<file path="src/rtl/fpu_arbiter.sv">
// Two-requester round-robin front end for a single shared FPU.
// One operation in flight; a timed-out operation returns a quiet NaN with resp_err set.
module fpu_arbiter #(
    parameter int TIMEOUT = 64
) (
    input  logic        clock,
    input  logic        reset,
    input  logic [1:0]  req_rdy,
    output logic [1:0]  req_ack,
    input  logic [7:0]  req_command,
    input  logic [63:0] req_a,
    input  logic [63:0] req_b,
    output logic [1:0]  resp_rdy,
    input  logic [1:0]  resp_ack,
    output logic [31:0] resp_result,
    output logic        resp_err,
    output logic [3:0]  fpu_command,
    output logic [31:0] fpu_data_a,
    output logic [31:0] fpu_data_b,
    output logic        fpu_input_rdy,
    output logic        fpu_output_ack,
    input  logic        fpu_input_ack,
    input  logic        fpu_output_rdy,
    input  logic [31:0] fpu_result
);

    typedef enum logic [1:0] {IDLE, ISSUE, WAIT, RESPOND} state_t;

    localparam logic [7:0]  CNT_MAX = 8'(TIMEOUT - 1);
    localparam logic [31:0] QNAN    = 32'h7FC0_0000;

    state_t      state, state_nxt;
    logic [7:0]  cnt, cnt_nxt;
    logic        grant, grant_nxt;
    logic        pick;
    logic [1:0]  grant_oh;
    logic        timed_out;
    logic [1:0]  req_ack_nxt, resp_rdy_nxt;
    logic [31:0] result_nxt;
    logic        err_nxt, in_rdy_nxt, out_ack_nxt;
    logic [3:0]  cmd_nxt;
    logic [31:0] a_nxt, b_nxt;

    // grant holds the last winner; on contention the other requester wins
    assign pick      = (&req_rdy) ? ~grant : req_rdy[1];
    assign grant_oh  = grant ? 2'b10 : 2'b01;
    assign timed_out = (cnt == CNT_MAX);

    always_ff @(posedge clock) begin
        if (reset) begin
            state          <= IDLE;
            cnt            <= '0;
            grant          <= 1'b1;
            req_ack        <= '0;
            resp_rdy       <= '0;
            resp_result    <= '0;
            resp_err       <= 1'b0;
            fpu_input_rdy  <= 1'b0;
            fpu_output_ack <= 1'b0;
            fpu_command    <= '0;
            fpu_data_a     <= '0;
            fpu_data_b     <= '0;
        end else begin
            state          <= state_nxt;
            cnt            <= cnt_nxt;
            grant          <= grant_nxt;
            req_ack        <= req_ack_nxt;
            resp_rdy       <= resp_rdy_nxt;
            resp_result    <= result_nxt;
            resp_err       <= err_nxt;
            fpu_input_rdy  <= in_rdy_nxt;
            fpu_output_ack <= out_ack_nxt;
            fpu_command    <= cmd_nxt;
            fpu_data_a     <= a_nxt;
            fpu_data_b     <= b_nxt;
        end
    end

    always_comb begin
        state_nxt    = state;
        cnt_nxt      = cnt;
        grant_nxt    = grant;
        req_ack_nxt  = 2'b00;
        resp_rdy_nxt = resp_rdy;
        result_nxt   = resp_result;
        err_nxt      = resp_err;
        in_rdy_nxt   = fpu_input_rdy;
        out_ack_nxt  = 1'b0;
        cmd_nxt      = fpu_command;
        a_nxt        = fpu_data_a;
        b_nxt        = fpu_data_b;

        unique case (state)
            IDLE: begin
                if (|req_rdy) begin
                    grant_nxt   = pick;
                    req_ack_nxt = pick ? 2'b10 : 2'b01;
                    cmd_nxt     = pick ? req_command[7:4] : req_command[3:0];
                    a_nxt       = pick ? req_a[63:32] : req_a[31:0];
                    b_nxt       = pick ? req_b[63:32] : req_b[31:0];
                    in_rdy_nxt  = 1'b1;
                    cnt_nxt     = '0;
                    state_nxt   = ISSUE;
                end
            end
            ISSUE: begin
                cnt_nxt = cnt + 8'd1;
                if (timed_out) begin
                    result_nxt   = QNAN;
                    err_nxt      = 1'b1;
                    in_rdy_nxt   = 1'b0;
                    resp_rdy_nxt = grant_oh;
                    state_nxt    = RESPOND;
                end else if (fpu_input_ack) begin
                    in_rdy_nxt = 1'b0;
                    state_nxt  = WAIT;
                end
            end
            WAIT: begin
                cnt_nxt = cnt + 8'd1;
                // a result arriving on the last allowed cycle still counts
                if (fpu_output_rdy) begin
                    result_nxt   = fpu_result;
                    err_nxt      = 1'b0;
                    out_ack_nxt  = 1'b1;
                    resp_rdy_nxt = grant_oh;
                    state_nxt    = RESPOND;
                end else if (timed_out) begin
                    result_nxt   = QNAN;
                    err_nxt      = 1'b1;
                    in_rdy_nxt   = 1'b0;
                    resp_rdy_nxt = grant_oh;
                    state_nxt    = RESPOND;
                end
            end
            RESPOND: begin
                if (resp_ack[grant]) begin
                    resp_rdy_nxt = 2'b00;
                    state_nxt    = IDLE;
                end
            end
            default: state_nxt = IDLE;
        endcase
    end

endmodule
</file>
<file path="config.mk">
export PLATFORM = ihp-sg13g2
export DESIGN_NAME = fpu_arbiter
export DESIGN_NICKNAME = d
export VERILOG_FILES = /design/src/rtl/fpu_arbiter.sv
export SDC_FILE = /design/constraint.sdc
export NUM_CORES = 1
export LEC_CHECK = 0
export ABC_CLOCK_PERIOD_IN_PS = 2500
export BUFFER_PORTS_ARGS = -buffer_cell sg13g2_buf_4
export CAP_MARGIN = 40
export CORE_MARGIN = 20
export CORE_UTILIZATION = 50
export DETAILED_ROUTE_END_ITERATION = 16
export MAX_ROUTING_LAYER = Metal4
export PLACE_DENSITY = 0.95
export SLEW_MARGIN = 15
export SYNTH_ARGS = -nofsm -noshare
export SYNTH_HDL_FRONTEND = slang
export SYNTH_SLANG_ARGS = --single-unit
export TNS_END_PERCENT = 10
</file>
<file path="constraint.sdc">
create_clock -name clock -period 2.5 [get_ports clock]
set_input_delay 0.625 -clock clock [delete_from_list [all_inputs] [get_ports clock]]
set_output_delay 0.625 -clock clock [all_outputs]
set_load 0.03 [all_outputs]
</file>
==> key figures, run 1 <==
Floorplanning
  – Area of the core: 18900 sq um
  – DIE WIDTH: approximately 180 um
  – Number of tap cells added at floorplan: 0
  – Io pins: between 200 and 300
  – Chip Height: between 150 and 200 um
  – Initial Util: 0.514
  – Die area: between 30000 and 40000 sq um
  – Number of rows created at floorplan: 36

STA
  – Unrepaired setup endpoints after global routing: no
  – # setup viols final: 0
  – Sum of negative setup slack: 0 ns
  – Final Cycle Share: 0.681
  – Worst-Margin Slew: between 0.4 and 0.5 ns
  – Final Hold Vio Count: 0
  – Fmax achieved: 0.587 GHz
  – Setup clock skew after layout: between 0.008 and 0.009 ns
  – Number of max-fanout violations in the final report: 1
  – Max Transition Viols Final: 0
  – Worst slew margin relative to its limit: 0.837
  – Final period demand of the worst path: about 1.7 ns

CTS
  – Post-CTS Setup Repair Bufs: 0
  – CTS Root Buffer Type: sg13g2_buf_8
  – CTS H-tree depth: 5
  – Number of gates resized after cts: 0
  – Number of hold buffers added after CTS: 0
  – Clock-pin slew reported for the worst setup and hold paths after clock tree synthesis: around 0.030 ns
  – TritonCTS Buffers: 49
  – TritonCTS Sinks: 118
  – CTS Buffer Depth: 3
  – Clock Latency Late Sink: between 0.3 and 0.4 ns
  – TritonCTS clock tree: built

Detailed routing
  – Count of unresolved DRC violations after routing: 0
  – DRT iter0 DRCs: 321
  – Final routed wirelength across all metal layers: 30.9 mm
  – Wire length per cell after detailed routing: 30.6 um
  – Vias per cell: 5.53
  – Number of vias after detailed routing: 5588
  – Routed Antenna Nets: 0
  – First-pass detailed-route iteration total: 5

Yosys
  – Cells taking the most area after synthesis: sg13g2_dfrbpq_1 59%, sg13g2_a22oi_1 7.7%, sg13g2_o21ai_1 7.5%
  – Most frequent cell after synthesis: sg13g2_dfrbpq_1
  – Sequential cell area fraction in the yosys report: 0.594
  – Cell area after synthesis: slightly below 10000 sq um
  – Most common library cells after synthesis: 118 x sg13g2_dfrbpq_1, 97 x sg13g2_inv_1, 81 x sg13g2_o21ai_1
  – Post-synth cell types: 33
  – Most instantiated flip-flop cell in the synthesis netlist: sg13g2_dfrbpq_1
  – Mean area per synthesized cell: roughly 18 sq um
  – Yosys Warn Count: 1
  – Area fraction of the dominant cell type after synthesis: 0.594
  – Flop and latch count out of synthesis: 118
  – Synth area leader: sg13g2_dfrbpq_1
  – Cells after synthesis: between 500 and 600

Min path
  – Hold depth: 1
  – Worst min-delay path category: register to register
  – Hold EP: resp_result[17]
  – Startpoint of the tightest hold check path: resp_result[17]

Final layout
  – Share of the core filled with cells in the final layout: 0.855
  – Share of post-route cells with drive strength above 1: 0.336
  – Number of nets in the layout: 1179
  – Ant. Diodes: 0
  – Synthesis-to-finish area growth: 66.4%

GRT
  – Largest net degree at the start of global routing: 17
  – Overflow after GRT: 0
  – GRT Total Usage: 0.177
  – Initial antenna violation count: 0
  – Via count of the first global-routing pass: just under 6000
  – Wire length of the first global-routing pass: 44.4 mm

Critical path
  – Worst R2R Path Depth: 7
  – Worst flop-to-flop path endpoint: fpu_data_a[25]
  – Delay of the slowest critical-path stage: around 0.39 ns
  – Max FO, Critical Path: 8
  – Critical setup path kind: input pin to register
  – Most common cell type on the critical path: sg13g2_buf_1
  – Reg2Reg Launch Point: state[1]
  – Capturing element type of the critical path: register
  – Crit path required time: about 2.7 ns
  – Library cell contributing the largest single delay on the critical path: sg13g2_nor4_2
  – Internal reg-to-reg setup slack: between 0.9 and 1 ns
  – CP startpoint kind: input pin
  – Crit-path cells: buf_4 -> buf_1 -> nor4_2 -> buf_1 -> buf_2 -> buf_1 -> a22oi_1 -> o21ai_1
  – Critical Path AT: approximately 1.9 ns

Place
  – Weighted congestion reported at the end of routability-driven placement: approximately 0.8
  – Count of input and output buffers: 282
  – Dpl hpwl: 23.2 mm

Power
  – Clk network pwr share: 0.429
  – Combinational power share: 0.118
  – Static power due to leakage: between 300 and 400 nW
  – Power per Cell Area: between 300 and 400 nW/um^2
  – Worst IR Drop VDD: 5.41 mV
  – Sw Share: 0.198
  – Relative contribution of sequential cells to total power: 0.453
  – Power dissipated by switching net loads: approximately 1.2 mW
  – Internal Power: around 5 mW

Job
  – Max-cap violations: 0

Status
  – Violated checks: fanout limit
  – Outcome: complete, but fails checks
==> cell type report <==
class / count / area, sq um
Multi-Input combinational cell: 282 / 2950
Fill cell: 595 / 2740
Clock buffer: 49 / 1500
Clock inverter: 10 / 54.4
Timing Repair Buffer: 337 / 4530
Tie cell: 118 / 856
Inverter: 97 / 528
Sequential cell: 118 / 5780
==> flip-flops by register name, indices dropped and copies added (netlist names) <==
name            count
cnt                 8
fpu_command         4
fpu_data_a         32
fpu_data_b         32
fpu_input_rdy       1
fpu_output_ack      1
grant               1
req_ack             2
resp_err            1
resp_rdy            2
resp_result        32
state               2
==> per-layer routing <==
layer / global-route usage / vias up / wire length (um)
Metal1: - / 2755 / -
Metal2: 0.316 / 2603 / 15300
Metal3: 0.197 / 230 / 13800
Metal4: 0.0111 / 0 / 1770
Metal5: - / - / 0
==> critical path, delay by kind of cell <==
family,cells,cell delay [ns]
buf+inv,5,0.74
simple gates,1,0.39
compound gates,2,0.18
==> worst max-delay path by stage <==
stage,endpoint,cells after the start,slack [ns],startpoint
finish,fpu_data_a[25],8,0.80,reset
global route,fpu_data_a[25],8,0.73,reset
CTS,fpu_data_a[25],8,0.82,reset
detailed placement,fpu_data_a[28],8,0.49,reset
global placement,fpu_data_b[31],8,0.61,reset
floorplan,fpu_data_b[13],8,1.07,req_rdy[0]
==> cells in the final DEF (no fill, tap or decap), types with 2 or more instances in the layout <==
master             n
sg13g2_a21oi_1     7
sg13g2_nand2_1     6
sg13g2_mux2_1      6
sg13g2_xnor2_1     3
sg13g2_buf_4     282
sg13g2_nor3_1      6
sg13g2_inv_1     107
sg13g2_or2_1       4
sg13g2_and4_1      2
sg13g2_o21ai_1    81
sg13g2_buf_16     16
sg13g2_nor4_2      2
sg13g2_a22oi_1    69
sg13g2_nand3_1     3
sg13g2_a21o_1     23
sg13g2_nor2_1     13
sg13g2_nor3_2      2
sg13g2_nand3b_1    5
sg13g2_buf_2       2
sg13g2_tiehi     118
sg13g2_a221oi_1   10
sg13g2_nor2b_1     3
sg13g2_buf_1      51
sg13g2_dfrbpq_1  118
sg13g2_nand4_1     2
sg13g2_nand2b_1    3
sg13g2_buf_8      35
sg13g2_and2_1     27
==> power groups by stage <==
| stage | logic [mW] | clock network [mW] | registers, mW |
|---|---|---|---|
| floorplan | 0.203 | 0 | 2.95 |
| global placement | 0.697 | 0 | 2.84 |
| detailed placement | 0.715 | 0 | 2.84 |
| CTS | 0.728 | 2.69 | 2.83 |
| global route | 0.779 | 2.79 | 2.84 |
| finish | 0.735 | 2.68 | 2.83 |
==> stage by stage <==
stage / instance area [sq um] / worst slack [ns] / cells / total power, mW / hold slack, ns
after CTS: 16200 / 0.819 / 1011 / 6.24 / 0.310
after floorplan: 10600 / 1.07 / 655 / 3.16 / 0.291
final: 16200 / 0.797 / 1011 / 6.24 / 0.310
after global placement: 14600 / 0.607 / 951 / 3.53 / 0.294
after global routing: 16200 / 0.728 / 1011 / 6.41 / 0.315
after detailed placement: 14600 / 0.488 / 952 / 3.56 / 0.299
==> cell families after synthesis <==
logic type,Yosys count,synth area share
muxes,6,0.0112
and+or+nand+nor,82,0.0814
other,1,0.000745
DFF,118,0.594
AOI/OAI and AO/OA,190,0.204
xor gates and xnor gates,4,0.00596
buffers and inverters,137,0.103
(Power assumes the default switching activity.)
==> run 2: changes to the inputs <==
ABC_CLOCK_PERIOD_IN_PS = 1750   (was 2500)
CORE_UTILIZATION = 48   (was 50)
PLACE_DENSITY = 0.93   (was 0.95)
clock period = 1.75 ns   (was 2.5 ns; I/O delays follow)
==> run 2 against run 1 <==
The run still ends with fanout limit unresolved. Combinational power is 43% higher. Total power is 43% higher. Clock skew rose by 0.0059 ns. Largest cell class unchanged. Highest routed layer unchanged.
==> key figures, run 2 (synthesis gave the netlist of run 1 again) <==
CTS
  – TritonCTS Sinks: between 100 and 150
  – Clock-pin slew reported for the worst setup and hold paths after clock tree synthesis: 0.02 ns
  – TritonCTS Buffers: around 50
  – TritonCTS clock tree: built
  – Post-CTS Setup Repair Bufs: 0
  – CTS H-tree depth: 5
  – Number of hold buffers added after CTS: 0
  – CTS Root Buffer Type: sg13g2_buf_8
  – Number of gates resized after cts: 0
  – Clock Latency Late Sink: around 0.37 ns
  – CTS Buffer Depth: 3

Critical path
  – Capturing element type of the critical path: register
  – Critical Path Start: state[1]
  – Reg2Reg Launch Point: state[1]
  – Max FO, Critical Path: 8
  – Critical Path AT: between 1.5 and 2 ns
  – Critical setup path kind: register to register
  – CP startpoint kind: register
  – Crit path required time: 2.00 ns

GRT
  – Largest net degree at the start of global routing: 17
  – Overflow after GRT: 0
  – Via count of the first global-routing pass: a little under 6000
  – Initial antenna violation count: 0
  – GRT Total Usage: 0.171
  – Wire length of the first global-routing pass: about 45 mm

STA
  – Final Hold Vio Count: 0
  – Final Cycle Share: 0.772
  – Fmax achieved: approximately 0.74 GHz
  – Number of max-fanout violations in the final report: 1
  – Worst Hold Slack: 0.246 ns
  – Final period demand of the worst path: roughly 1.4 ns
  – Worst slew margin relative to its limit: 0.903
  – Worst-Margin Slew: roughly 0.24 ns
  – # setup viols final: 0
  – Sum of negative setup slack: 0 ns
  – Max Transition Viols Final: 0
  – Setup clock skew after layout: 0.0145 ns
  – Unrepaired setup endpoints after global routing: no

Power
  – Static power due to leakage: between 300 and 400 nW
  – Worst IR Drop VDD: roughly 43 mV
  – Total power: 8.92 mW
  – Power per Cell Area: roughly 550 nW/um^2

Job
  – Max-cap violations: 0

Final layout
  – Number of fill cells: ~600
  – Share of post-route cells with drive strength above 1: 0.334
  – Area of all placed cells without fillers: roughly 16000 sq um
  – Share of the core filled with cells in the final layout: 0.838
  – Most common cell after layout, fill and taps aside: sg13g2_buf_4
  – Most used cells in the layout excluding fill and tap cells: 283 x sg13g2_buf_4, 118 x sg13g2_dfrbpq_1, 118 x sg13g2_tiehi
  – Largest registers: fpu_data_a: 32 flops, fpu_data_b: 32 flops, resp_result: 32 flops
  – Synthesis-to-finish area growth: 66.3%
  – Number of nets in the layout: about 1200
  – Ant. Diodes: 0

Floorplanning
  – Number of rows created at floorplan: 36
  – Chip Height: between 150 and 200 um
  – Area of the core: between 15000 and 20000 sq um
  – Die area: ~33000 sq um
  – Number of tap cells added at floorplan: 0
  – Initial Util: 0.504
  – Io pins: about 280
  – DIE WIDTH: 182 um

Detailed routing
  – Wl on Metal2: about 15 mm
  – Vias per cell: 5.48
  – Length of routed Metal3 wiring: approximately 14 mm
  – Final routed wirelength across all metal layers: slightly above 30 mm
  – Metal4 WL post-DR: approximately 1.5 mm
  – Number of vias after detailed routing: 5561
  – DRT iter0 DRCs: 344
  – Routed Antenna Nets: 0
  – Wire length per cell after detailed routing: 30.5 um
  – Count of unresolved DRC violations after routing: 0
  – First-pass detailed-route iteration total: 5

Place
  – Count of input and output buffers: 282
  – Post-Place Cell Area: 14600 sq um
  – Dpl hpwl: between 20 and 25 mm
  – Weighted congestion reported at the end of routability-driven placement: 0.810

Min path
  – Worst min-delay path category: input pin to register
  – Startpoint of the tightest hold check path: reset

Status
  – Violated checks: fanout limit
  – Outcome: complete, but fails checks
[run 2: worst max-delay path, cell delays in order, from the launching register on]
cell and delay [ns]:
sg13g2_dfrbpq_1 0.24, sg13g2_buf_1 0.14, sg13g2_nor2b_1 0.17, sg13g2_and3_1 0.27, sg13g2_buf_1 0.21, sg13g2_and2_1 0.14, sg13g2_a21o_1 0.08
[run 2: final cells by class]
class                           instances  area (sq um)  area share
Timing Repair Buffer                  340          4530       0.279
Inverter                               97           528      0.0326
Clock inverter                         10          54.4     0.00336
Clock buffer                           49          1500      0.0929
Tie cell                              118           856      0.0529
Sequential cell                       118          5780       0.357
Multi-Input combinational cell        282          2950       0.182
[run 2: where the power goes]
part	internal, mW	switching (mW)
Sequential	3.94	0.0997
Combinational	0.489	0.557
Clock	2.72	1.11
Total	7.15	1.77
[run 2: worst paths after layout]
check	end	slack (ns)	depth (start not counted)
max	resp_result[17]	0.40	6
min	state[1]	0.25	2
max reg2reg	resp_result[17]	0.40	6
min reg2reg	resp_err	0.31	2
[run 2: per-stage QoR]
stage | setup WS (ns) | cells
6_report | 0.399 | 1014
3_5_place_dp | 0.205 | 955
4_1_cts | 0.394 | 1014
3_3_place_gp | 0.304 | 955
5_1_grt | 0.328 | 1014
2_1_floorplan | 0.506 | 655
[run 2: per-layer routing]
layer	share of wire	GRT usage	up-vias
Metal4	0.048	0.00876	0
Metal5	0	-	-
Metal1	-	-	2761
Metal2	0.50	0.306	2555
Metal3	0.46	0.193	245
==> run 3: changes to the inputs <==
ABC_CLOCK_PERIOD_IN_PS = 1300   (was 1750)
clock period = 1.3 ns   (was 1.75 ns; I/O delays follow)
==> run 3 against run 2 <==
The run still ends with fanout limit unresolved. Fmax grew 8.2%. Setup slack lost 0.35 ns. Non-clock buffer count grew 4. Register-to-register slack lost 0.35 ns. Clock skew shrank 0.0053 ns. Global-route usage shrank 0.078 points. Via count shrank 1.2%. Cell count grew 0.39%. Worst hold slack lost 0.11 ns. Core utilization grew 0.61 points. Critical path depth is the same. Critical endpoint is now resp_rdy[0]. Largest cell class unchanged.
==> key figures, run 3 (synthesis gave the netlist of run 1 again) <==
Floorplanning
  – Area of the core: roughly 19000 sq um
  – Io pins: between 200 and 300
  – Number of tap cells added at floorplan: 0
  – Chip Height: roughly 180 um
  – Initial Util: 0.504
  – Die area: approximately 33000 sq um
  – Number of rows created at floorplan: 36
  – DIE WIDTH: ~180 um

GRT
  – Via count of the first global-routing pass: 5852
  – Initial antenna violation count: 0
  – Largest net degree at the start of global routing: 17
  – Wire length of the first global-routing pass: between 40 and 50 mm
  – GRT Total Usage: 0.171
  – Overflow after GRT: 0

CTS
  – TritonCTS Sinks: between 100 and 150
  – TritonCTS clock tree: built
  – CTS Buffer Depth: 3
  – CTS H-tree depth: 5
  – Number of hold buffers added after CTS: 0
  – Clock Latency Late Sink: roughly 0.36 ns
  – CTS Root Buffer Type: sg13g2_buf_8
  – Clock-pin slew reported for the worst setup and hold paths after clock tree synthesis: around 0.030 ns
  – TritonCTS Buffers: between 40 and 50

STA
  – Final Hold Vio Count: 0
  – # setup viols final: 0
  – Max Transition Viols Final: 0
  – Final period demand of the worst path: 1.25 ns
  – Worst-Margin Slew: around 0.26 ns
  – Crit path setup slack, layout: roughly 0.052 ns
  – Setup clock skew after layout: 0.00926 ns
  – Number of max-fanout violations in the final report: 1
  – Worst slew margin relative to its limit: 0.894
  – Final Cycle Share: 0.960
  – Fmax achieved: ~0.80 GHz

Final layout
  – Share of post-route cells with drive strength above 1: 0.356
  – Most used cells in the layout excluding fill and tap cells: 286 x sg13g2_buf_4, 118 x sg13g2_tiehi, 117 x sg13g2_dfrbpq_1
  – Number of nets in the layout: approximately 1200
  – Synthesis-to-finish area growth: 67.5%
  – Ant. Diodes: 0
  – Largest registers: fpu_data_a: 32 flops, fpu_data_b: 32 flops, resp_result: 32 flops
  – Most common cell after layout, fill and taps aside: sg13g2_buf_4

Place
  – Weighted congestion reported at the end of routability-driven placement: 0.827
  – Dpl hpwl: around 24 mm
  – Worst setup slack before clock tree synthesis: -0.0236 ns
  – Count of input and output buffers: 282

Job
  – Max-cap violations: 0

Critical path
  – Critical setup path kind: register to register
  – Max FO, Critical Path: 6
  – Capturing element type of the critical path: register
  – Critical Path AT: ~1.5 ns
  – CP startpoint kind: register
  – Crit path required time: 1.52 ns

Detailed routing
  – First-pass detailed-route iteration total: 4
  – Routed Antenna Nets: 0
  – Vias per cell: approximately 5.4
  – DRT iter0 DRCs: approximately 360
  – Final routed wirelength across all metal layers: approximately 31 mm
  – Length of routed Metal3 wiring: around 14 mm
  – Wl on Metal2: 15.6 mm
  – Wire length per cell after detailed routing: just over 30 um
  – Count of unresolved DRC violations after routing: 0
  – Metal4 WL post-DR: about 1.3 mm
  – Number of vias after detailed routing: about 5500

Status
  – Outcome: complete, but fails checks
  – Violated checks: fanout limit

Power
  – Static power due to leakage: 368 nW
  – Total power: 12.0 mW
  – Power per Cell Area: between 700 and 800 nW/um^2
  – Worst IR Drop VDD: ~17 mV

Min path
  – Worst min-delay path category: input pin to register
==> run 3: per-layer routing <==
layer	global-route usage	part of all wire	up-vias
Metal4	0.00647	0.041	0
Metal1	-	-	2769
Metal2	0.303	0.50	2536
Metal5	-	0	-
Metal3	0.195	0.46	192
==> run 3: what timing repair did <==
action / in CTS / in global routing
pin swaps: 0 / 4
setup buffers: 0 / 2
setup endpoints to repair: 1 / 21
resized for setup: 1 / 6
==> run 3: worst paths after layout <==
check	cells after the start	startpoint	slack, ns	end
max	6	cnt[0]	0.05	resp_rdy[0]
min	3	req_b[31]	0.14	fpu_data_b[31]
max reg2reg	6	cnt[0]	0.05	resp_rdy[0]
min reg2reg	2	resp_result[25]	0.30	resp_result[25]
==> run 3: layout make-up <==
class | instances | area, sq um
sequential | 118 | 5780
timing repair buffer | 344 | 4640
fill | 648 | 3020
multi-input combinational | 282 | 2950
clock buffer | 49 | 1500
tie | 118 | 856
inverter | 97 | 528
clock inverter | 10 | 54.4
==> run 3: per-stage QoR <==
step	util	area, sq um	instances	hold WS, ns	setup TNS, ns
detailed placement	0.761	14700	957	0.302	-0.0517
global route	0.844	16300	1018	0.122	-0.0346
floorplan	-	10600	655	0.291	0
CTS	0.842	16300	1016	0.125	0
finish	0.844	16300	1018	0.138	0
global placement	0.761	14700	957	0.296	0
==> run 3: critical path, cell delays in order (launching register included) <==
cell and delay (ns):
sg13g2_dfrbpq_1 0.23, sg13g2_nand4_1 0.12, sg13g2_buf_2 0.12, sg13g2_buf_1 0.12
sg13g2_nor3_2 0.22, sg13g2_mux2_1 0.22, sg13g2_o21ai_1 0.09
==> run 3: power breakdown <==
part | total (mW) | switching (mW) | internal (mW)
combinational | 1.43 | 0.754 | 0.678
sequential | 5.44 | 0.138 | 5.30
clock | 5.12 | 1.46 | 3.66
total | 12.0 | 2.35 | 9.64
